Note: the PDK is modified. The flow below ran on ASAP7 with modified .lib files, in which the cells' delays, pin capacitances and power were randomly rescaled. The results are therefore not those of the original ASAP7. The other PDK files (.lef, .gds, wire RC) are unchanged.

[config.mk]
export PLATFORM = asap7
export DESIGN_NAME = ed_report_tx
export DESIGN_NICKNAME = d
export VERILOG_FILES = /design/src/rtl/ed_pkg.sv /design/src/rtl/ed_fifo.sv /design/src/rtl/ed_report_tx.sv
export SDC_FILE = /design/constraint.sdc
export NUM_CORES = 1
export LEC_CHECK = 0
export BUFFER_PORTS_ARGS = -buffer_cell BUFx2_ASAP7_75t_R
export CAP_MARGIN = 20
export CORE_MARGIN = 1.5
export CORE_UTILIZATION = 25
export CORNER = TC
export CTS_BUF_LIST = BUFx8_ASAP7_75t_R
export CTS_CLUSTER_DIAMETER = 8
export DETAILED_ROUTE_END_ITERATION = 10
export GPL_ROUTABILITY_DRIVEN = 1
export PLACE_DENSITY_LB_ADDON = 0.25
export SYNTH_ARGS = -nofsm -noshare
export SYNTH_HDL_FRONTEND = slang
export SYNTH_SLANG_ARGS = --single-unit
export TC_NLDM_LIB_FILES = /design/modified/asap7sc7p5t_AO_RVT_TT_nldm_211120.lib /design/modified/asap7sc7p5t_INVBUF_RVT_TT_nldm_220122.lib /design/modified/asap7sc7p5t_OA_RVT_TT_nldm_211120.lib /design/modified/asap7sc7p5t_SIMPLE_RVT_TT_nldm_211120.lib /design/modified/asap7sc7p5t_SEQ_RVT_TT_nldm_220123.lib
[constraint.sdc]
# times in ps, capacitances in fF
create_clock -name clk -period 325 [get_ports clk]
set_input_delay 16.25 -clock clk [delete_from_list [all_inputs] [get_ports clk]]
set_output_delay 16.25 -clock clk [all_outputs]
set_load 0.5 [all_outputs]
[src/rtl/ed_pkg.sv]
// Shared definitions for the energy-detection report transmitter.
// Optional macro: ED_TX_CHECKSUM_EN appends an XOR checksum byte to each frame.
package ed_pkg;

  localparam logic [7:0] SYNC_BYTE = 8'hA5;
  localparam int         UART_BITS = 10;

`ifdef ED_TX_CHECKSUM_EN
  localparam int FRAME_BYTES = 4;
`else
  localparam int FRAME_BYTES = 3;
`endif

  typedef enum logic [1:0] {
    IDLE  = 2'd0,
    START = 2'd1,
    DATA  = 2'd2,
    STOP  = 2'd3
  } tx_state_t;

  // Byte idx of the frame carrying energy e.
  function automatic logic [7:0] frame_byte(input logic [1:0] idx, input logic [15:0] e);
    logic [7:0] b;
    case (idx)
      2'd0:    b = SYNC_BYTE;
      2'd1:    b = e[15:8];
      2'd2:    b = e[7:0];
`ifdef ED_TX_CHECKSUM_EN
      default: b = SYNC_BYTE ^ e[15:8] ^ e[7:0];
`else
      default: b = SYNC_BYTE;
`endif
    endcase
    return b;
  endfunction

endpackage

[src/rtl/ed_fifo.sv]
// Small synchronous event FIFO; full/empty/count are registered.
module ed_fifo #(
  parameter int W     = 16,
  parameter int DEPTH = 4
) (
  input  logic                     clk,
  input  logic                     rst,
  input  logic                     push,
  input  logic                     pop,
  input  logic [W-1:0]             wdata,
  output logic [W-1:0]             rdata,
  output logic                     full,
  output logic                     empty,
  output logic [$clog2(DEPTH):0]   count
);

  localparam int AW = $clog2(DEPTH);

  logic [W-1:0]  mem [DEPTH];
  logic [AW-1:0] wptr, rptr;
  logic          push_ok, pop_ok;
  logic [AW:0]   cnt_nxt;

  assign push_ok = push & ~full;
  assign pop_ok  = pop & ~empty;
  assign cnt_nxt = count + (AW+1)'(push_ok) - (AW+1)'(pop_ok);
  assign rdata   = mem[rptr];

  // Storage write; contents need no reset since empty gates every read.
  always_ff @(posedge clk) begin
    if (push_ok) mem[wptr] <= wdata;
  end

  // Pointers and occupancy flags.
  always_ff @(posedge clk or posedge rst) begin
    if (rst) begin
      wptr  <= '0;
      rptr  <= '0;
      count <= '0;
      full  <= 1'b0;
      empty <= 1'b1;
    end else begin
      if (push_ok) wptr <= wptr + AW'(1);
      if (pop_ok)  rptr <= rptr + AW'(1);
      count <= cnt_nxt;
      full  <= (cnt_nxt == (AW+1)'(DEPTH));
      empty <= (cnt_nxt == '0);
    end
  end

endmodule

[src/rtl/ed_report_tx.sv]
// Energy-detection report transmitter: buffers detector events and sends
// each as a UART frame A5, energy[15:8], energy[7:0] (+ checksum when
// ED_TX_CHECKSUM_EN is defined), bytes back-to-back, 8N1, LSB first.
module ed_report_tx
  import ed_pkg::*;
#(
  parameter int CLK_DIV    = 4,
  parameter int DATA_W     = 16,
  parameter int FIFO_DEPTH = 4
) (
  input  logic              clk,
  input  logic              rst,
  input  logic              evt_valid,
  input  logic [DATA_W-1:0] evt_energy,
  output logic              evt_ready,
  output logic              tx,
  output logic              busy,
  output logic              overflow
);

  localparam int CW = $clog2(FIFO_DEPTH) + 1;

  tx_state_t         state, nstate;
  logic [15:0]       cnt, cnt_n;
  logic [2:0]        bit_idx, bit_n;
  logic [1:0]        byte_idx, byte_n;
  logic [7:0]        sh, sh_n;
  logic [15:0]       en_q, en_n;
  logic              tx_n;
  logic              pop, push_ok, bit_end;
  logic              f_full, f_empty;
  logic [CW-1:0]     f_count, cnt_nxt;
  logic [DATA_W-1:0] f_rdata;

  assign push_ok = evt_valid & ~f_full;
  assign cnt_nxt = f_count + CW'(push_ok) - CW'(pop);
  assign bit_end = (cnt == 16'(CLK_DIV - 1));

  ed_fifo #(.W(DATA_W), .DEPTH(FIFO_DEPTH)) u_fifo (
    .clk   (clk),
    .rst   (rst),
    .push  (push_ok),
    .pop   (pop),
    .wdata (evt_energy),
    .rdata (f_rdata),
    .full  (f_full),
    .empty (f_empty),
    .count (f_count)
  );

  // Next-state and serial line; tx is computed one edge ahead so it is a flop.
  always_comb begin
    nstate = state;
    cnt_n  = cnt;
    bit_n  = bit_idx;
    byte_n = byte_idx;
    sh_n   = sh;
    en_n   = en_q;
    tx_n   = tx;
    pop    = 1'b0;
    case (state)
      IDLE: begin
        tx_n  = 1'b1;
        cnt_n = '0;
        if (!f_empty) begin
          pop    = 1'b1;
          en_n   = f_rdata;
          sh_n   = SYNC_BYTE;
          byte_n = '0;
          nstate = START;
          tx_n   = 1'b0;
        end
      end
      START: begin
        if (bit_end) begin
          cnt_n  = '0;
          bit_n  = '0;
          nstate = DATA;
          tx_n   = sh[0];
        end else begin
          cnt_n = cnt + 16'd1;
        end
      end
      DATA: begin
        if (bit_end) begin
          cnt_n = '0;
          if (bit_idx == 3'd7) begin
            nstate = STOP;
            tx_n   = 1'b1;
          end else begin
            bit_n = bit_idx + 3'd1;
            sh_n  = {1'b0, sh[7:1]};
            tx_n  = sh[1];
          end
        end else begin
          cnt_n = cnt + 16'd1;
        end
      end
      STOP: begin
        if (bit_end) begin
          cnt_n = '0;
          if (byte_idx != 2'(FRAME_BYTES - 1)) begin
            byte_n = byte_idx + 2'd1;
            sh_n   = frame_byte(byte_idx + 2'd1, en_q);
            nstate = START;
            tx_n   = 1'b0;
          end else if (!f_empty) begin
            // Chain straight into the next frame with no idle bit.
            pop    = 1'b1;
            en_n   = f_rdata;
            sh_n   = SYNC_BYTE;
            byte_n = '0;
            nstate = START;
            tx_n   = 1'b0;
          end else begin
            byte_n = '0;
            nstate = IDLE;
            tx_n   = 1'b1;
          end
        end else begin
          cnt_n = cnt + 16'd1;
        end
      end
      default: nstate = IDLE;
    endcase
  end

  // Serialiser state and registered outputs.
  always_ff @(posedge clk or posedge rst) begin
    if (rst) begin
      state     <= IDLE;
      cnt       <= '0;
      bit_idx   <= '0;
      byte_idx  <= '0;
      sh        <= '0;
      en_q      <= '0;
      tx        <= 1'b1;
      busy      <= 1'b0;
      overflow  <= 1'b0;
      evt_ready <= 1'b1;
    end else begin
      state     <= nstate;
      cnt       <= cnt_n;
      bit_idx   <= bit_n;
      byte_idx  <= byte_n;
      sh        <= sh_n;
      en_q      <= en_n;
      tx        <= tx_n;
      busy      <= (nstate != IDLE);
      overflow  <= overflow | (evt_valid & f_full);
      evt_ready <= (cnt_nxt != CW'(FIFO_DEPTH));
    end
  end

endmodule
[asap7_excerpts/config.mk]
# Excerpt of asap7/config.mk
# A value set with ?= is a default, which the design's own settings replace.
export DONT_USE_CELLS          = *x1p*_ASAP7* *xp*_ASAP7*
export DONT_USE_CELLS          += SDF* ICG*
export IO_PLACER_H             ?= M4
export IO_PLACER_V             ?= M5
export PLACE_DENSITY ?= 0.60
export MIN_ROUTING_LAYER       ?= M2
export MIN_CLK_ROUTING_LAYER   ?= M4
export MAX_ROUTING_LAYER       ?= M7
[asap7_excerpts/tech.lef]
# Excerpt of asap7/lef/asap7_tech_1x_201209.lef
LAYER M1
  TYPE ROUTING ;
  DIRECTION VERTICAL ;
  PITCH 0.036 ;
  WIDTH 0.018 ;
END M1
LAYER M2
  TYPE ROUTING ;
  DIRECTION HORIZONTAL ;
  WIDTH 0.018 ;
  PITCH 0.045 0.036 ;
END M2
LAYER M3
  TYPE ROUTING ;
  DIRECTION VERTICAL ;
  PITCH 0.036 ;
  WIDTH 0.018 ;
END M3
LAYER M4
  TYPE ROUTING ;
  DIRECTION HORIZONTAL ;
  PITCH 0.048 ;
  WIDTH 0.024 ;
END M4
LAYER M5
  TYPE ROUTING ;
  DIRECTION VERTICAL ;
  PITCH 0.048 ;
  WIDTH 0.024 ;
END M5
LAYER M6
  TYPE ROUTING ;
  DIRECTION HORIZONTAL ;
  PITCH 0.064 ;
  WIDTH 0.032 ;
END M6
LAYER M7
  TYPE ROUTING ;
  DIRECTION VERTICAL ;
  PITCH 0.064 ;
  WIDTH 0.032 ;
  TYPE ROUTING ;
  DIRECTION VERTICAL ;
END M7
# Excerpt of asap7/lef/asap7sc7p5t_28_R_1x_220121a.lef
SITE asap7sc7p5t
  CLASS CORE ;
  SIZE 0.054 BY 0.270 ;
END asap7sc7p5t
[asap7_excerpts/setRC.tcl]
# Excerpt of asap7/setRC.tcl
# Resistance in kohm and capacitance in fF, per um of wire. Final timing uses extracted values instead.
set_layer_rc -layer M2 -resistance 4.62311E-02 -capacitance 1.84542E-01
set_layer_rc -layer M3 -resistance 3.63251E-02 -capacitance 1.53955E-01
set_layer_rc -layer M4 -resistance 2.03083E-02 -capacitance 1.89434E-01
set_layer_rc -layer M5 -resistance 1.93005E-02 -capacitance 1.71593E-01
set_layer_rc -layer M6 -resistance 1.18619E-02 -capacitance 1.76146E-01
set_layer_rc -layer M7 -resistance 1.25311E-02 -capacitance 1.47030E-01
set_wire_rc -signal -resistance 3.23151E-02 -capacitance 1.73323E-01
set_wire_rc -clock -resistance 5.13971E-02 -capacitance 1.44549E-01
[asap7_excerpts/modified/cells.lib]
/* Modified .lib (not the original ASAP7 values) */
/* Excerpt of the modified library that the flow read. It holds, for a selection of cell families,
   the type with the most instances after synthesis of run 1. Some cells of the worst setup path
   after layout of run 1 are included. Some of that path's arcs have their delay table, with only
   the index points near the path's slews and loads. Where several tables fit an arc's edges, the
   slowest sets its delay; tables that set no delay on this path are left out. Further tables are
   examples, with their first few index points only. All files have the units and conditions of the
   first. Everything else is left out. */
/* /design/modified/asap7sc7p5t_AO_RVT_TT_nldm_211120.lib (modified) */
library (asap7sc7p5t_AO_RVT_TT_nldm_211120) {
  delay_model : table_lookup;
  capacitive_load_unit (1,ff);
  leakage_power_unit : "1pW";
  time_unit : "1ps";
  voltage_unit : "1V";
  input_threshold_pct_fall : 50;
  input_threshold_pct_rise : 50;
  nom_voltage : 0.7;
  output_threshold_pct_fall : 50;
  output_threshold_pct_rise : 50;
  slew_lower_threshold_pct_fall : 10;
  slew_lower_threshold_pct_rise : 10;
  slew_upper_threshold_pct_fall : 90;
  slew_upper_threshold_pct_rise : 90;
  lu_table_template (delay_template_7x7_x1) {
    variable_1 : input_net_transition;
    variable_2 : total_output_net_capacitance;
  }
  power_lut_template (power_template_7x7_x1) {
    variable_1 : input_transition_time;
    variable_2 : total_output_net_capacitance;
  }
  cell (AO21x1_ASAP7_75t_R) {
    area : 0.08748;
    leakage_power () {
      value : 59.4532;
    }
    pin (Y) {
      direction : output;
      function : "(A1 * A2) + (B)";
      timing () {
        related_pin : "A1";
        timing_sense : positive_unate;
        timing_type : combinational;
        cell_rise (delay_template_7x7_x1) {
          index_1 ("5, 10, 20");
          index_2 ("0.72, 1.44");
          values ( \
            "10.2654, 12.2802", \
            "10.9475, 12.9613", \
            "12.2004, 14.2164" \
          );
        }
      }
      internal_power () {
        related_pin : "B";
        when : "(!A1 * !A2)";
        rise_power (power_template_7x7_x1) {
          index_1 ("5, 10, 20");
          index_2 ("0.72, 1.44, 2.88");
          values ( \
            "0.0990506, 0.103023, 0.106276", \
            "0.0949738, 0.0987223, 0.102094", \
            "0.0909793, 0.0941385, 0.098394" \
          );
        }
      }
    }
    pin (A1) {
      direction : input;
      capacitance : 0.622748;
    }
    pin (A2) {
      direction : input;
      capacitance : 0.638422;
    }
    pin (B) {
      direction : input;
      capacitance : 0.639225;
    }
  }
}
/* /design/modified/asap7sc7p5t_INVBUF_RVT_TT_nldm_220122.lib (modified) */
library (asap7sc7p5t_INVBUF_RVT_TT_nldm_211120) {
  lu_table_template (delay_template_7x7_x1) {
    variable_1 : input_net_transition;
    variable_2 : total_output_net_capacitance;
  }
  cell (BUFx2_ASAP7_75t_R) {
    area : 0.0729;
    leakage_power () {
      value : 79.1271;
    }
    pin (Y) {
      direction : output;
      function : "A";
      timing () {
        related_pin : "A";
        timing_sense : positive_unate;
        timing_type : combinational;
        cell_rise (delay_template_7x7_x1) {
          index_1 ("5, 10");
          index_2 ("1.44, 2.88");
          values ( \
            "11.6546, 13.9364", \
            "12.878, 15.1118" \
          );
        }
      }
    }
    pin (A) {
      direction : input;
      capacitance : 0.45948;
    }
  }
  cell (INVx1_ASAP7_75t_R) {
    area : 0.04374;
    leakage_power () {
      value : 29.1605;
    }
    pin (Y) {
      direction : output;
      function : "!A";
      timing () {
        related_pin : "A";
        timing_sense : negative_unate;
        timing_type : combinational;
        cell_rise (delay_template_7x7_x1) {
          index_1 ("5, 10, 20");
          index_2 ("0.72, 1.44, 2.88, 5.76");
          values ( \
            "5.66386, 8.06982, 12.7719, 22.12", \
            "7.13348, 9.52504, 14.1966, 23.5652", \
            "9.50642, 12.5203, 17.355, 26.6151" \
          );
        }
      }
    }
    pin (A) {
      direction : input;
      capacitance : 0.452547;
    }
  }
}
/* /design/modified/asap7sc7p5t_OA_RVT_TT_nldm_211120.lib (modified) */
library (asap7sc7p5t_OA_RVT_TT_nldm_211120) {
  lu_table_template (delay_template_7x7_x1) {
    variable_1 : input_net_transition;
    variable_2 : total_output_net_capacitance;
  }
  cell (OA211x2_ASAP7_75t_R) {
    area : 0.11664;
    leakage_power () {
      value : 83.9764;
    }
    pin (Y) {
      direction : output;
      function : "(A1 * B * C) + (A2 * B * C)";
      timing () {
        related_pin : "A1";
        timing_sense : positive_unate;
        timing_type : combinational;
        cell_rise (delay_template_7x7_x1) {
          index_1 ("5, 10");
          index_2 ("1.44, 2.88");
          values ( \
            "18.7554, 21.7403", \
            "19.76, 22.7485" \
          );
        }
      }
    }
    pin (A1) {
      direction : input;
      capacitance : 0.502735;
    }
    pin (A2) {
      direction : input;
      capacitance : 0.532415;
    }
    pin (B) {
      direction : input;
      capacitance : 0.405626;
    }
    pin (C) {
      direction : input;
      capacitance : 0.416588;
    }
  }
}
/* /design/modified/asap7sc7p5t_SIMPLE_RVT_TT_nldm_211120.lib (modified) */
library (asap7sc7p5t_SIMPLE_RVT_TT_nldm_211120) {
  lu_table_template (delay_template_7x7_x1) {
    variable_1 : input_net_transition;
    variable_2 : total_output_net_capacitance;
  }
  power_lut_template (power_template_7x7_x1) {
    variable_1 : input_transition_time;
    variable_2 : total_output_net_capacitance;
  }
  cell (AND2x2_ASAP7_75t_R) {
    area : 0.08748;
    leakage_power () {
      value : 82.3823;
    }
    pin (Y) {
      direction : output;
      function : "(A * B)";
    }
    pin (A) {
      direction : input;
      capacitance : 0.473659;
    }
    pin (B) {
      direction : input;
      capacitance : 0.515796;
    }
  }
  cell (AND5x1_ASAP7_75t_R) {
    area : 0.11664;
    pin (Y) {
      direction : output;
      function : "(A * B * C * D * E)";
      timing () {
        related_pin : "C";
        timing_sense : positive_unate;
        timing_type : combinational;
        cell_rise (delay_template_7x7_x1) {
          index_1 ("20, 40");
          index_2 ("5.76, 11.52, 23.04");
          values ( \
            "47.8102, 65.9326, 101.096", \
            "50.5865, 68.7259, 103.895" \
          );
        }
      }
    }
    pin (A) {
      direction : input;
      capacitance : 0.505145;
    }
    pin (B) {
      direction : input;
      capacitance : 0.458309;
    }
    pin (C) {
      direction : input;
      capacitance : 0.457399;
    }
    pin (D) {
      direction : input;
      capacitance : 0.45881;
    }
    pin (E) {
      direction : input;
      capacitance : 0.494924;
    }
  }
  cell (FAx1_ASAP7_75t_R) {
    area : 0.20412;
    leakage_power () {
      value : 118.826;
    }
    pin (CON) {
      direction : output;
      function : "(!A * !B) + (!A * !CI) + (!B * !CI)";
      timing () {
        related_pin : "CI";
        timing_sense : negative_unate;
        timing_type : combinational;
        when : "(!A * B)";
        cell_rise (delay_template_7x7_x1) {
          index_1 ("10, 20, 40");
          index_2 ("0.72, 1.44");
          values ( \
            "17.6636, 22.7723", \
            "20.3195, 25.5049", \
            "25.9448, 31.3138" \
          );
        }
      }
    }
    pin (SN) {
      direction : output;
      function : "(A * B * !CI) + (A * !B * CI) + (!A * B * CI) + (!A * !B * !CI)";
    }
    pin (A) {
      direction : input;
      capacitance : 2.06446;
    }
    pin (B) {
      direction : input;
      capacitance : 2.25628;
    }
    pin (CI) {
      direction : input;
      capacitance : 1.68874;
    }
  }
  cell (NAND2x1_ASAP7_75t_R) {
    area : 0.08748;
    leakage_power () {
      value : 72.076;
    }
    pin (Y) {
      direction : output;
      function : "(!A) + (!B)";
      timing () {
        related_pin : "A";
        timing_sense : negative_unate;
        timing_type : combinational;
        cell_rise (delay_template_7x7_x1) {
          index_1 ("5, 10");
          index_2 ("0.72, 1.44, 2.88");
          values ( \
            "9.75447, 12.5408, 17.9754", \
            "11.3669, 14.2448, 19.6612" \
          );
        }
      }
    }
    pin (A) {
      direction : input;
      capacitance : 1.0991;
    }
    pin (B) {
      direction : input;
      capacitance : 1.09927;
    }
  }
  cell (NOR2x1_ASAP7_75t_R) {
    area : 0.08748;
    leakage_power () {
      value : 43.4933;
    }
    pin (Y) {
      direction : output;
      function : "(!A * !B)";
      timing () {
        related_pin : "B";
        timing_sense : negative_unate;
        timing_type : combinational;
        cell_fall (delay_template_7x7_x1) {
          index_1 ("5, 10, 20");
          index_2 ("1.44, 2.88, 5.76");
          values ( \
            "6.75505, 10, 16.3722", \
            "7.84836, 11.1825, 17.5295", \
            "10.0872, 13.5096, 19.9233" \
          );
        }
      }
      internal_power () {
        related_pin : "B";
        rise_power (power_template_7x7_x1) {
          index_1 ("5, 10, 20");
          index_2 ("0.72, 1.44, 2.88");
          values ( \
            "0.127725, 0.130229, 0.132027", \
            "0.123676, 0.127528, 0.128596", \
            "0.120896, 0.122948, 0.125228" \
          );
        }
      }
    }
    pin (A) {
      direction : input;
      capacitance : 0.971319;
    }
    pin (B) {
      direction : input;
      capacitance : 0.986665;
    }
  }
  cell (OR2x2_ASAP7_75t_R) {
    area : 0.08748;
    leakage_power () {
      value : 112.639;
    }
    pin (Y) {
      direction : output;
      function : "(A) + (B)";
    }
    pin (A) {
      direction : input;
      capacitance : 0.562456;
    }
    pin (B) {
      direction : input;
      capacitance : 0.578048;
    }
  }
  cell (OR4x2_ASAP7_75t_R) {
    area : 0.11664;
    pin (Y) {
      direction : output;
      function : "(A) + (B) + (C) + (D)";
      timing () {
        related_pin : "C";
        timing_sense : positive_unate;
        timing_type : combinational;
        cell_rise (delay_template_7x7_x1) {
          index_1 ("10, 20, 40");
          index_2 ("2.88, 5.76, 11.52");
          values ( \
            "12.0055, 15.3714, 21.8588", \
            "13.9273, 17.2832, 23.7686", \
            "17.0168, 20.3884, 26.8765" \
          );
        }
      }
    }
    pin (A) {
      direction : input;
      capacitance : 0.65962;
    }
    pin (B) {
      direction : input;
      capacitance : 0.61225;
    }
    pin (C) {
      direction : input;
      capacitance : 0.60864;
    }
    pin (D) {
      direction : input;
      capacitance : 0.627969;
    }
  }
  cell (TIEHIx1_ASAP7_75t_R) {
    area : 0.04374;
    leakage_power () {
      value : 0.508563;
    }
    pin (H) {
      direction : output;
      function : "1";
    }
  }
  cell (XNOR2x2_ASAP7_75t_R) {
    area : 0.16038;
    leakage_power () {
      value : 141.922;
    }
    pin (Y) {
      direction : output;
      function : "(A * B) + (!A * !B)";
      timing () {
        related_pin : "B";
        timing_sense : positive_unate;
        timing_type : combinational;
        when : "A";
        cell_fall (delay_template_7x7_x1) {
          index_1 ("5, 10, 20, 40");
          index_2 ("1.44, 2.88");
          values ( \
            "23.8022, 27.0902", \
            "24.9277, 28.2234", \
            "27.1378, 30.4392", \
            "31.3441, 34.6366" \
          );
        }
      }
      timing () {
        related_pin : "B";
        timing_sense : negative_unate;
        timing_type : combinational;
        when : "!A";
        cell_fall (delay_template_7x7_x1) {
          index_1 ("5, 10, 20, 40");
          index_2 ("1.44, 2.88");
          values ( \
            "31.0578, 34.3833", \
            "32.4079, 35.7026", \
            "34.7968, 38.1135", \
            "38.3672, 41.6796" \
          );
        }
      }
    }
    pin (A) {
      direction : input;
      capacitance : 1.08937;
    }
    pin (B) {
      direction : input;
      capacitance : 1.05319;
    }
  }
}
/* /design/modified/asap7sc7p5t_SEQ_RVT_TT_nldm_220123.lib (modified) */
library (asap7sc7p5t_SEQ_RVT_TT_nldm_220123) {
  lu_table_template (delay_template_7x7) {
    variable_1 : input_net_transition;
    variable_2 : total_output_net_capacitance;
  }
  power_lut_template (passive_power_template_7x1) {
    variable_1 : input_transition_time;
  }
  cell (DFFASRHQNx1_ASAP7_75t_R) {
    area : 0.37908;
    pin (QN) {
      direction : output;
      function : "IQN";
      timing () {
        related_pin : "CLK";
        timing_sense : non_unate;
        timing_type : rising_edge;
        cell_rise (delay_template_7x7) {
          index_1 ("10, 20, 40");
          index_2 ("1.44, 2.88, 5.76");
          values ( \
            "41.3189, 47.3786, 57.3953", \
            "43.7135, 49.7667, 59.7799", \
            "47.6634, 53.7243, 63.7403" \
          );
        }
      }
    }
    pin (CLK) {
      direction : input;
      capacitance : 0.421238;
    }
    pin (D) {
      direction : input;
      capacitance : 0.511128;
    }
    pin (RESETN) {
      direction : input;
      capacitance : 0.673209;
    }
    pin (SETN) {
      direction : input;
      capacitance : 0.9823;
    }
    ff (IQN,IQNN) {
      clear : "!SETN";
      clocked_on : "CLK";
      next_state : "!D";
      preset : "!RESETN";
    }
  }
  cell (DFFHQNx1_ASAP7_75t_R) {
    area : 0.2916;
    leakage_power () {
      value : 121.761;
    }
    pin (QN) {
      direction : output;
      function : "IQN";
    }
    pin (CLK) {
      direction : input;
      capacitance : 0.43201;
      internal_power () {
        when : "(!D * !QN)";
        fall_power (passive_power_template_7x1) {
          index_1 ("5, 10");
          values ( \
            "0.45907, 0.456324" \
          );
        }
      }
    }
    pin (D) {
      direction : input;
      capacitance : 0.508528;
    }
    ff (IQN,IQNN) {
      clocked_on : "CLK";
      next_state : "!D";
    }
  }
}
# results with the modified .lib
Word-level counts from Yosys, hierarchy flattened
Memory sizes are Yosys's and may differ from the RTL's.
Index checks and enable logic that the tools add are counted.
{"block": "totals", "reg_bits": 60, "mem_bits_rw": 64, "memories": 1}
{"name": "u_fifo.mem", "words": 4, "width": 16, "rd": 1, "rd_ports_with_merged_regs": 0, "wr": 1, "line_no": "ed_fifo.sv:19", "rtl": "logic [W-1:0] mem [DEPTH];"}
{"block": "op_classes", "add_sub_neg": 9, "eq_ne": 16, "mux": 42, "bitwise": 7, "n_reduce_logical": 12}
{"cell": "$mux 16", "n": 4}
{"cell": "$pmux 16 s2", "n": 2}
{"cell": "$mux 8", "n": 5}
{"cell": "$pmux 8 s3", "n": 1}
{"cell": "$add 16x1->16 const B", "n": 1}
{"cell": "$eq 16x2->1 const B", "n": 1}
{"cell": "$mux 2", "n": 8}
{"cell": "$pmux 8 s2", "n": 1}
{"cell": "$ne 2x2->1 const B", "n": 7}
{"cell": "$mux 1", "n": 13}
{"cell": "$mux 3", "n": 3}
{"cell": "$reduce_and 3->1", "n": 3}
{"cell": "$pmux 2 s4", "n": 1}
{"cell": "$reduce_and 4->1", "n": 2}
{"cell": "$add 2x1->2 const B", "n": 3}
{"cell": "$add 3x1->3", "n": 2}
{"cell": "$eq 2x2->1 const B", "n": 3}
{"cell": "$eq 3x3->1 const B", "n": 2}
{"cell": "$pmux 3 s2", "n": 1}
{"cell": "$reduce_bool 2->1", "n": 3}
{"cell": "$sub 3x1->3", "n": 2}
{"cell": "$and 1x1->1", "n": 4}
{"cell": "$eq 2x1->1 const B", "n": 2}
{"cell": "$pmux 1 s4", "n": 1}
{"cell": "other kinds (10)", "n": 11}

Logic depth before layout (Yosys ltp)
Gate-level depths: netlist of run 1.
{"block": "logic_depth", "depth_word": 7, "depth_mapped": 12, "depth_no_buf": 10}

By module
From an unflattened synthesis of run 1, not the netlist that was laid out.
{"block": "unflattened", "cells_unflattened": 653, "hier_area_um2": 89.827}
{"mod": "ed_fifo", "instances": 1, "cells_per_inst": 358, "area_each_um2": 47.910, "seq_area_each_um2": 22.074}
{"mod": "ed_report_tx", "instances": 1, "cells_per_inst": 295, "area_each_um2": 41.918, "seq_area_each_um2": 19.333}

Least setup slack after synthesis of run 1
Ideal clock, no wire load.
{"block": "synth_timing", "kind": "register -> register", "start": "register cnt[7]", "end": "register u_fifo.empty", "setup_ps": 13.4, "t_arrival_ps": 298.9, "slack_ps": 12.7, "path_stages_with_launch": 12, "n_path_buf": 1, "synth_period_minus_slack_ps": 312.3, "cell_sequence": "DFFASRHQNx1 > AND4x1 > AND5x2 > NAND2x1 > AOI21x1 > BUFx3 > NAND2x1 > FAx1 > XNOR2x2 > XNOR2x2 > INVx1 > AND3x1"}
{"block": "synth_between", "elab_chain_cells": 6}
{"element": "start, declared", "line_no": "ed_report_tx.sv:24", "rtl": "logic [15:0] cnt, cnt_n;"}
{"element": "start signal, assigned", "line_no": "ed_report_tx.sv:143", "rtl": "cnt <= cnt_n;"}
{"element": "$eq 16x2->1", "line_no": "ed_report_tx.sv:37", "rtl": "assign bit_end = (cnt == 16'(CLK_DIV - 1));"}
{"element": "$mux 1", "line_no": "ed_report_tx.sv:100", "rtl": "if (bit_end) begin"}
{"element": "$pmux 1 s2", "line_no": "ed_report_tx.sv:61", "rtl": "case (state)"}
{"element": "$and 1x1->1", "line_no": "ed_fifo.sv:25", "rtl": "assign pop_ok = pop & ~empty;"}
{"element": "$sub 3x1->3", "line_no": "ed_fifo.sv:26", "rtl": "assign cnt_nxt = count + (AW+1)'(push_ok) - (AW+1)'(pop_ok);"}
{"element": "net u_fifo.cnt_nxt[2]", "line_no": "ed_fifo.sv:22", "rtl": "logic [AW:0] cnt_nxt;"}
{"element": "$logic_not 3->1", "line_no": "ed_fifo.sv:47", "rtl": "empty <= (cnt_nxt == '0);"}
{"element": "end signal, assigned", "line_no": "ed_fifo.sv:47"}
{"element": "end, declared", "line_no": "ed_fifo.sv:13", "rtl": "output logic empty,"}
The timed path passes the listed nets, and every way through them passes these cells.
A chain may end at the register's enable or synchronous reset.

Final worst setup path of run 1
{"block": "layout_timing", "start": "register cnt[6]", "end": "register u_fifo.empty"}
The elaborated chain is that of the path after synthesis.

The excerpt's cells in the synthesized netlist of run 1
{"lib_cell": "AO21x1", "n": 94, "total_area_um2": 8.223}
{"lib_cell": "NOR2x1", "n": 70, "total_area_um2": 6.124}
{"lib_cell": "DFFHQNx1", "n": 64, "total_area_um2": 18.662}
{"lib_cell": "DFFASRHQNx1", "n": 60, "total_area_um2": 22.745}
{"lib_cell": "INVx1", "n": 58, "total_area_um2": 2.537}
{"lib_cell": "NAND2x1", "n": 37, "total_area_um2": 3.237}
{"lib_cell": "OA211x2", "n": 32, "total_area_um2": 3.732}
{"lib_cell": "BUFx2", "n": 32, "total_area_um2": 2.333}
{"lib_cell": "AND2x2", "n": 29, "total_area_um2": 2.537}
{"lib_cell": "OR2x2", "n": 8, "total_area_um2": 0.700}
{"lib_cell": "XNOR2x2", "n": 5, "total_area_um2": 0.802}
{"lib_cell": "OR4x2", "n": 2, "total_area_um2": 0.233}
{"lib_cell": "FAx1", "n": 1, "total_area_um2": 0.204}
{"lib_cell": "AND5x1", "n": 1, "total_area_um2": 0.117}
{"lib_cell": "TIEHIx1", "n": 1, "total_area_um2": 0.044}
{"lib_cell": "types not in the excerpt (22)", "n": 111, "total_area_um2": 12.932}
{"lib_cell": "all cells", "n": 605, "total_area_um2": 85.162}

Worst setup path after layout of run 1, arc by arc
Loads are pin plus wire capacitance. Wire resistance can move a delay away from a plain table lookup.
{"block": "layout_launch", "kind": "register -> register", "launch_clock_arrival_ps": 39.6}
{"lib_cell": "DFFASRHQNx1", "arc": "CLK->QN", "edge_in_out": "rise->rise", "wire_delay_in_ps": 0.0, "input_transition_ps": 10.8, "fanout": 4, "load_cap_fF": 3.53, "cell_delay_ps": 49.6, "t_out_ps": 89.3}
{"lib_cell": "AND4x1", "arc": "A->Y", "edge_in_out": "rise->rise", "wire_delay_in_ps": 0.6, "input_transition_ps": 32.7, "fanout": 1, "load_cap_fF": 1.02, "cell_delay_ps": 27.1, "t_out_ps": 116.9}
{"lib_cell": "AND5x2", "arc": "E->Y", "edge_in_out": "rise->rise", "wire_delay_in_ps": 0.1, "input_transition_ps": 13.4, "fanout": 5, "load_cap_fF": 4.12, "cell_delay_ps": 36.5, "t_out_ps": 153.5}
{"lib_cell": "AND5x1", "arc": "C->Y", "edge_in_out": "rise->rise", "wire_delay_in_ps": 0.6, "input_transition_ps": 22.1, "fanout": 1, "load_cap_fF": 0.69, "cell_delay_ps": 32.2, "t_out_ps": 186.3}
{"lib_cell": "OR4x2", "arc": "C->Y", "edge_in_out": "rise->rise", "wire_delay_in_ps": 0.1, "input_transition_ps": 12.7, "fanout": 2, "load_cap_fF": 3.07, "cell_delay_ps": 12.6, "t_out_ps": 198.9}
{"lib_cell": "NOR2x1", "arc": "B->Y", "edge_in_out": "rise->fall", "wire_delay_in_ps": 0.3, "input_transition_ps": 10.0, "fanout": 1, "load_cap_fF": 1.73, "cell_delay_ps": 8.5, "t_out_ps": 207.7}
{"lib_cell": "FAx1", "arc": "CI->CON", "edge_in_out": "fall->rise", "wire_delay_in_ps": 0.1, "input_transition_ps": 17.9, "fanout": 1, "load_cap_fF": 1.12, "cell_delay_ps": 22.6, "t_out_ps": 230.4}
{"lib_cell": "XNOR2x2", "arc": "B->Y", "edge_in_out": "rise->fall", "wire_delay_in_ps": 0.1, "input_transition_ps": 36.4, "fanout": 1, "load_cap_fF": 1.04, "cell_delay_ps": 36.8, "t_out_ps": 267.3}
{"lib_cell": "XNOR2x2", "arc": "B->Y", "edge_in_out": "fall->fall", "wire_delay_in_ps": 0.1, "input_transition_ps": 9.6, "fanout": 3, "load_cap_fF": 1.74, "cell_delay_ps": 25.5, "t_out_ps": 292.9}
{"lib_cell": "INVx1", "arc": "A->Y", "edge_in_out": "fall->rise", "wire_delay_in_ps": 0.1, "input_transition_ps": 11.9, "fanout": 2, "load_cap_fF": 1.46, "cell_delay_ps": 10.1, "t_out_ps": 303.0}
{"lib_cell": "AND3x1", "arc": "C->Y", "edge_in_out": "rise->rise", "wire_delay_in_ps": 0.2, "input_transition_ps": 13.4, "fanout": 1, "load_cap_fF": 0.55, "cell_delay_ps": 18.5, "t_out_ps": 321.7}
{"block": "layout_capture", "t_arrival_ps": 321.7, "required_time_ps": 350.2, "slack_ps": 28.5}

# results with the modified .lib
==> results of run 1 <==
==> where the power goes <==
part / total (mW) / internal (mW) / switching, mW
sequential: 0.612 / 0.518 / 0.0942
clock: 0.361 / 0.178 / 0.184
combinational: 0.395 / 0.200 / 0.195
==> registers in the layout, indices dropped and copies added, names as in the netlist <==
register,flops
bit_idx,3
state,2
u_fifo.mem,64
u_fifo.full,1
u_fifo.count,3
cnt,16
overflow,1
byte_idx,2
u_fifo.rptr,2
tx,1
sh,8
busy,1
u_fifo.empty,1
evt_ready,1
en_q,16
u_fifo.wptr,2
==> metrics by stage <==
stage               area (µm²)  setup slack (ps)  cells  hold slack (ps)  total power, mW
finish                    98.8              28.5    850            0.483             1.37
global route              98.8              19.5    850            0.734             1.43
CTS                       98.8              26.8    849            0.888             1.38
detailed placement        92.1              32.0    801             34.3             1.01
global placement          92.1              32.1    801             34.1             1.01
floorplan                 87.7              12.7    664             19.3            0.977
==> cell usage in the layout (no fill, tap or decap), drive strengths merged, types with 6 or more instances in the layout <==
cell type	count
OR3	9
TIEHI	60
AND2	29
AND4	6
AO21	94
NOR2	70
OA211	32
NAND2	37
DFFASRHQN	60
OAI22	6
OR4	6
DFFHQN	64
AOI21	17
INV	68
OAI21	12
BUF	74
AND3	19
XNOR2	7
OA21	8
OR2	9
==> cell families (layout without fill, tap and decap cells) <==
family | after synthesis | count (layout) | synth area share
AO/OA/AOI/OAI | 185 | 185 | 0.228
XOR/XNOR | 11 | 11 | 0.0211
adder cells (fa/ha/maj) | 1 | 1 | 0.00240
buffers and inverters | 95 | 147 | 0.0623
flip-flops | 124 | 124 | 0.486
other | 1 | 60 | 0.000514
AND/OR/NAND/NOR | 188 | 188 | 0.199
==> how the worst max path moves through the flow <==
stage	to	depth (start not counted)	slack, ps
after floorplan	u_fifo.empty	11	13
after global placement	u_fifo.empty	10	32
after detailed placement	u_fifo.empty	10	32
after CTS	u_fifo.empty	10	27
after global routing	u_fifo.empty	10	19
final	u_fifo.empty	10	29
==> layout make-up <==
type	instances	area, µm²	share of cell area
Clock buffer	17	2.97	0.0301
Clock inverter	14	2.42	0.0245
Inverter	59	2.64	0.0267
Multi-Input combinational cell	385	38.4	0.389
Sequential cell	124	41.4	0.419
Tap cell	134	3.91	0.0395
Tie cell	60	2.62	0.0266
Timing Repair Buffer	57	4.46	0.0451
==> routing by layer <==
layer	share of wire	wire length [µm]	track usage	vias to the layer above
M7	0	0	0	-
M6	0	0	0	0
M5	0.017	26	0.00997	0
M4	0.044	68	0.0141	25
M3	0.48	741	0.0812	108
M2	0.46	708	0.0998	3017
M1	-	-	-	2167
==> repair_timing <==
item                                    CTS  global route
hold endpoints to repair                 65             2
endpoints found under the setup margin    0             0
hold buffers                             17             1
==> results.json, run 1 <==
{
  "status": "completed",
  "min_path_type": "in -> async",
  "max_cap_violations": 0,
  "areaGrowthSynthToFinish_pct": 16.1,
  "peakVddDrop_mv": 3.31,
  "grt.overflow.total": 0,
  "worstPathRequired_ps": 350,
  "gp_congestion": 0.529,
  "clock_latency_ps": 40,
  "synth.top_cell.area_share": 0.267,
  "synthMostInstantiatedCell": "AO21x1",
  "dpl.hpwl_um": 1030,
  "r2r-end": "u_fifo.empty",
  "r2r_slack_ps": 29,
  "fp.dieArea_um2": 460,
  "grtUsageTotal": 0.0420,
  "finalCriticalPeriod_ps": 296,
  "setup_tns_ps": 0,
  "vias_per_cell": 6.26,
  "cts_sinks": 124,
  "fin_nets": 724,
  "dr.pass1.iters": 2,
  "hold_violations": 0,
  "num_antenna_cells": 0,
  "synth.ff_latch_count": 124,
  "final_core_util": 0.297,
  "layout-drive-gt1-share": 0.260,
  "rsz0062_at_grt": "no",
  "core_area_um2": 333,
  "cp_slowest_cell": "DFFASRHQNx1",
  "crit_path_start_kind": "flop",
  "cts_buffers": 17,
  "cpMostUsedCell": "XNOR2x2",
  "critPathMaxStageDelay_ps": 50,
  "netlist_top_cells_area": "DFFASRHQNx1 (27%), DFFHQNx1 (22%), AO21x1 (9.7%)",
  "path_clk_slew_ps": 11,
  "rr_worst_depth": 10,
  "critPathBufInv": 1,
  "cp.arrival_ps": 322,
  "die_y_um": 21.5,
  "crit_chain": "AND4x1 > AND5x2 > AND5x1 > OR4x2 > NOR2x1 > FAx1 > XNOR2x2 > XNOR2x2 > INVx1 > AND3x1",
  "end_kind": "flop",
  "root_buffer": "BUFx8",
  "criticalPathCategory": "reg -> reg",
  "drc": 0,
  "drt_iter0_drc": 118,
  "yosys_warnings": 1,
  "syn_area_um2": 85.2,
  "crit_start": "cnt[6]",
  "finalMaxSlewViolations": 0,
  "max-slew-margin-rel": 0.556,
  "setup_viol": 0,
  "yosysUniqueCellTypes": 37,
  "leakage_nw": 44.1,
  "fmax_ghz": 3.37,
  "ctsResizeCount": 0,
  "portBuffers": 22,
  "worst-path-max-fanout": 5,
  "nFillCells": 1556,
  "synthFlopType": "DFFHQNx1",
  "synthCells": 605,
  "fp-row-count": 67,
  "ant_nets": 0,
  "wirelength_um": 1540,
  "power_density_mw_per_mm2": 13900,
  "vias": 5317,
  "reg2reg_from": "cnt[6]",
  "cts_setup_buffers": 0,
  "tightest_slew_ps": 142,
  "die_width_um": 21.5,
  "initial_core_util": 0.256,
  "critPathTopFamily": "simple AND/OR/NAND/NOR gates",
  "grt_pass1_vias": 4894,
  "ys_top_cells_by_count": "AO21x1 (94), NOR2x1 (70), DFFHQNx1 (64), DFFASRHQNx1 (60), INVx1 (58)",
  "grt_pass1_wl_um": 2500,
  "grt_max_degree": 50,
  "fin_skew_ps": 3.14,
  "syn_avg_cell_area_um2": 0.141,
  "io_pins": 23,
  "cts_tree": "done",
  "fin_crit_sh": 0.912,
  "ctsHtreeMaxLevel": 4,
  "wire_per_inst_um": 1.82,
  "async_flop_share": 0.484,
  "yosysSeqAreaShare": 0.486,
  "yosys.area.top_type": "DFFASRHQNx1",
  "cts.path.max_buffers": 2
}
No activity file was read; power rests on OpenSTA's default activity.
==> run 2: changes to the inputs <==
PLACE_DENSITY = 0.44   (was not set)
PLACE_DENSITY_LB_ADDON = not set   (was 0.25)
# results with the modified .lib
==> run 2 against run 1 <==
Against the previous run: maximum frequency is 0.40% lower; final area is 1.1% higher; sequential share of layout area is 0.45 points lower; largest power group unchanged; combinational power is 2% higher; flip-flop and latch count stayed put; critical path type unchanged; cell count is 1.5% higher; critical endpoint unchanged; global-route usage is 0.24 points higher; clock-buffer cell count stayed put; wire length is 4.8% higher; setup slack worse by 1.2 ps; die area stayed put; via count is 3.4% higher.
==> results.json, run 2 (synthesis results as in run 1) <==
{
  "switchingPower_mw": 0.491,
  "criticalPathCategory": "reg -> reg",
  "grt_pass1_wl_um": 2600,
  "whs_ps": 2.80,
  "final_cells": 863,
  "setup_tns_ps": 0,
  "cts.path.max_buffers": 2,
  "grt_pass1_vias": 5307,
  "hold_violations": 0,
  "grt_max_degree": 51,
  "die_width_um": 21.5,
  "pwr-share-clk": 0.270,
  "min_path_type": "in -> reg",
  "max-slew-margin-rel": 0.510,
  "power_frac_comb": 0.290,
  "cts_setup_buffers": 0,
  "vias": 5498,
  "dpl.hpwl_um": 1100,
  "root_buffer": "BUFx8",
  "multi_input_area_um2": 38.4,
  "power_frac_seq": 0.440,
  "layout-drive-gt1-share": 0.273,
  "cts_sinks": 124,
  "finalMaxSlewViolations": 0,
  "final_core_util": 0.300,
  "wirelength_um": 1620,
  "path_clk_slew_ps": 11,
  "leakage_nw": 45.0,
  "max_cap_violations": 0,
  "drt_iter0_drc": 109,
  "fin_nets": 736,
  "final-seq-area_um2": 41.4,
  "worstPathRequired_ps": 352,
  "clock_latency_ps": 42,
  "setup_viol": 0,
  "wire_per_inst_um": 1.87,
  "top_register": "u_fifo.mem",
  "peakVddDrop_mv": 3.14,
  "status": "completed",
  "largest_reg_flops": 64,
  "cts_buffers": 17,
  "fin_skew_ps": 3.80,
  "die_y_um": 21.5,
  "areaGrowthSynthToFinish_pct": 17.3,
  "r2r-end": "u_fifo.empty",
  "rr_worst_depth": 10,
  "grtUsageTotal": 0.0445,
  "ctsResizeCount": 0,
  "grt.overflow.total": 0,
  "reg_top3": "u_fifo.mem x64, cnt x16, en_q x16",
  "p_sw_frac": 0.352,
  "num_antenna_cells": 0,
  "vias_per_cell": 6.37,
  "finalCriticalPeriod_ps": 298,
  "internal_power_mw": 0.905,
  "layout_common_cells": "AO21x1 (94), NOR2x1 (70), DFFHQNx1 (64)",
  "drc": 0,
  "reg2reg_from": "cnt[6]",
  "final_common_cell": "AO21x1",
  "cp-endpoint": "u_fifo.empty",
  "end_kind": "flop",
  "ctsHoldBuffers": 28,
  "fin_crit_sh": 0.916,
  "dr.pass1.iters": 4,
  "rsz0062_at_grt": "no",
  "initial_core_util": 0.256,
  "core_area_um2": 333,
  "tightest_slew_ps": 157,
  "fp.dieArea_um2": 460,
  "crit_start": "cnt[6]",
  "fmax_ghz": 3.36,
  "crit_path_start_kind": "flop",
  "cp.arrival_ps": 324,
  "power_density_mw_per_mm2": 14000,
  "cts_tree": "done",
  "portBuffers": 22,
  "ctsHtreeMaxLevel": 4,
  "power.total_mw": 1.40,
  "ant_nets": 0,
  "worst-path-max-fanout": 5,
  "fp-row-count": 67,
  "gp_congestion": 0.533,
  "place_inst": 801,
  "r2r_slack_ps": 27,
  "io_pins": 23,
  "nFillCells": 1525
}
run 2: layout make-up:
class | instances | share of cell area
flip-flops and latches | 124 | 0.414
tie cells | 60 | 0.0263
well taps | 134 | 0.0391
clock buffers | 17 | 0.0298
inverters | 59 | 0.0264
repair buffers | 69 | 0.0546
multi-input cells | 385 | 0.384
clock inverters | 15 | 0.0250
run 2: how the worst min path moves through the flow:
stage                   start           endpoint  slack [ps]  cells after the start
2_1_floorplan       evt_valid           overflow          19                      1
3_3_place_gp        evt_valid           overflow          34                      2
3_5_place_dp        evt_valid           overflow          34                      2
4_1_cts         evt_energy[4]   u_fifo.mem[0][4]        0.03                      3
5_1_grt        evt_energy[14]  u_fifo.mem[0][14]         0.6                      3
6_report        evt_energy[9]   u_fifo.mem[1][9]           3                      3
run 2: power by group through the flow:
stage / Sequential [mW] / Combinational (mW) / Clock, mW
3_3_place_gp: 0.620 / 0.392 / 0
4_1_cts: 0.615 / 0.405 / 0.386
3_5_place_dp: 0.622 / 0.397 / 0
2_1_floorplan: 0.611 / 0.366 / 0
6_report: 0.614 / 0.404 / 0.377
5_1_grt: 0.624 / 0.433 / 0.401
run 2: metal layers:
| layer | wire length (µm) | vias up | track usage | part of all wire |
|---|---|---|---|---|
| M1 | - | 2191 | - | - |
| M2 | 721 | 3133 | 0.103 | 0.45 |
| M3 | 783 | 148 | 0.0862 | 0.48 |
| M4 | 74 | 26 | 0.0132 | 0.046 |
| M5 | 38 | 0 | 0.0151 | 0.023 |
| M6 | 0 | 0 | 0 | 0 |
| M7 | 0 | - | 0 | 0 |
run 2: through the flow:
stage / setup WS [ps] / instance area, µm²
detailed placement: 29.2 / 92.2
global placement: 32.9 / 92.2
CTS: 26.8 / 99.8
floorplan: 12.7 / 87.7
finish: 27.3 / 99.9
global route: 19.9 / 99.9
run 2: critical path, stage by stage, from the launching register on:
cell and delay [ps]:
DFFASRHQNx1 49, AND4x1 27, AND5x2 37, AND5x1 32, OR4x2 13, NOR2x1 9
FAx1 23, XNOR2x2 37, XNOR2x2 26, INVx1 10, AND3x1 19
==> run 3: changes to the inputs <==
PLACE_DENSITY = not set   (was 0.44)
PLACE_DENSITY_LB_ADDON = 0.25   (was not set)
RECOVER_POWER = 50   (was not set)
# results with the modified .lib
==> run 3 against run 2 <==
Against the previous run: core utilization decreased by 0.36 points; die area unchanged; setup slack improved by 1.2 ps; global-route usage fell by 0.24 points; clock power is 4% lower; flip-flop and latch count unchanged; non-clock buffer count decreased by 12; largest cell class unchanged; largest power group unchanged; highest routed layer unchanged.
==> results.json, run 3 (synthesis results as in run 1) <==
{
  "status": "completed",
  "internal_power_mw": 0.895,
  "grt_pass1_vias": 4894,
  "grt_max_degree": 50,
  "largest_reg_flops": 64,
  "peakVddDrop_mv": 3.31,
  "wire_per_inst_um": 1.82,
  "worst-path-max-fanout": 5,
  "setup_tns_ps": 0,
  "power.total_mw": 1.37,
  "top_register": "u_fifo.mem",
  "pwr-share-clk": 0.264,
  "cts_tree": "done",
  "layout-drive-gt1-share": 0.258,
  "placed_cell_area_um2": 92.1,
  "cts_buffers": 17,
  "drc": 0,
  "reg_top3": "u_fifo.mem x64, cnt x16, en_q x16",
  "power_frac_comb": 0.288,
  "setup_viol": 0,
  "grtUsageTotal": 0.0420,
  "m3_length_um": 741,
  "fin_crit_sh": 0.912,
  "ant_nets": 0,
  "cts.path.max_buffers": 2,
  "m4_length_um": 68,
  "grt.overflow.total": 0,
  "layout_common_cells": "AO21x1 (94), NOR2x1 (70), DFFHQNx1 (64)",
  "die_y_um": 21.5,
  "worstPathRequired_ps": 350,
  "vias_per_cell": 6.26,
  "fin_nets": 724,
  "leakage_nw": 43.8,
  "fp-row-count": 67,
  "max-slew-margin-rel": 0.393,
  "switchingPower_mw": 0.472,
  "whs_ps": 2.66,
  "criticalPathCategory": "reg -> reg",
  "fp.dieArea_um2": 460,
  "finalMaxSlewViolations": 0,
  "finalCriticalPeriod_ps": 296,
  "vias": 5324,
  "portBuffers": 22,
  "initial_core_util": 0.256,
  "ctsResizeCount": 0,
  "grt_pass1_wl_um": 2500,
  "final_area_um2": 98.7,
  "m2_length_um": 707,
  "power_density_mw_per_mm2": 13900,
  "power_frac_seq": 0.448,
  "clock_latency_ps": 40,
  "cts_sinks": 124,
  "tightest_slew_ps": 194,
  "min_path_type": "in -> reg",
  "end_kind": "flop",
  "drt_iter0_drc": 118,
  "areaGrowthSynthToFinish_pct": 15.9,
  "multi_input_area_um2": 38.4,
  "ctsHtreeMaxLevel": 4,
  "gp_congestion": 0.529,
  "fin_skew_ps": 3.14,
  "io_pins": 23,
  "die_width_um": 21.5,
  "fin_ws_ps": 28.5,
  "cp.arrival_ps": 322,
  "final-seq-area_um2": 41.4,
  "crit_path_start_kind": "flop",
  "hold_violations": 0,
  "core_area_um2": 333,
  "root_buffer": "BUFx8",
  "final_common_cell": "AO21x1",
  "fmax_ghz": 3.37,
  "max_cap_violations": 0,
  "rsz0062_at_grt": "no",
  "dr.pass1.iters": 2,
  "wirelength_um": 1540,
  "dpl.hpwl_um": 1030,
  "cts_setup_buffers": 0,
  "num_antenna_cells": 0,
  "nFillCells": 1561,
  "pre_cts_ws_ps": 32.0,
  "p_sw_frac": 0.346,
  "path_clk_slew_ps": 12
}
-- run 3: cell count changes in the layout (fill, tap and decap cells not counted), moves of 2 or more --
| cell | previous run | this run |
|---|---|---|
| BUFx3 | 14 | 12 |
| CKINVDCx8 | 0 | 2 |
| INVx6 | 2 | 0 |
| INVx5 | 4 | 2 |
| BUFx2 | 52 | 45 |
| BUFx6f | 3 | 0 |
-- run 3: final cells by class --
class | count | area share
flip-flops and latches | 124 | 0.420
multi-input cells | 385 | 0.389
repair buffers | 57 | 0.0439
well taps | 134 | 0.0396
clock buffers | 17 | 0.0301
inverters | 59 | 0.0266
tie cells | 60 | 0.0266
clock inverters | 14 | 0.0245
-- run 3: path summary, 6_finish.rpt --
kind / slack (ps) / depth (start not counted) / end / startpoint
min: 3 / 3 / u_fifo.mem[2][7] / evt_energy[7]
min in group asynchronous: 29 / 2 / overflow / rst
max in group asynchronous: 192 / 3 / sh[5] / rst
max: 29 / 10 / u_fifo.empty / cnt[6]
max reg2reg: 29 / 10 / u_fifo.empty / cnt[6]
min reg2reg: 38 / 1 / sh[3] / sh[3]
-- run 3: what timing repair did --
action	4_1_cts	5_1_grt
setup endpoints to repair	0	0
hold endpoints to repair	65	2
hold buffers	17	1
-- run 3: metrics by stage --
stage / std cells / util
finish: 850 / 0.296
global route: 850 / 0.296
CTS: 849 / 0.296
detailed placement: 801 / 0.277
global placement: 801 / 0.277
floorplan: 664 / -
-- run 3: power groups by stage --
stage                     Combinational [mW]  Sequential [mW]  Clock, mW
after floorplan                        0.366            0.611          0
after global placement                 0.392            0.621          0
after detailed placement               0.392            0.620          0
after CTS                              0.399            0.613      0.370
after global routing                   0.422            0.622      0.384
final                                  0.394            0.612      0.361
-- run 3: worst max-delay path: stages (launching register included) --
cell and delay [ps]:
DFFASRHQNx1 50, AND4x1 27, AND5x2 37, AND5x1 32, OR4x2 13, NOR2x1 8, FAx1 23, XNOR2x2 37
XNOR2x2 25, INVx1 10, AND3x1 18
-- run 3: per-layer routing --
metal,vias up,part of all wire,GRT usage
M7,-,0,0
M2,3024,0.46,0.0998
M3,108,0.48,0.0812
M4,25,0.044,0.0141
M1,2167,-,-
M6,0,0,0
M5,0,0.017,0.00997
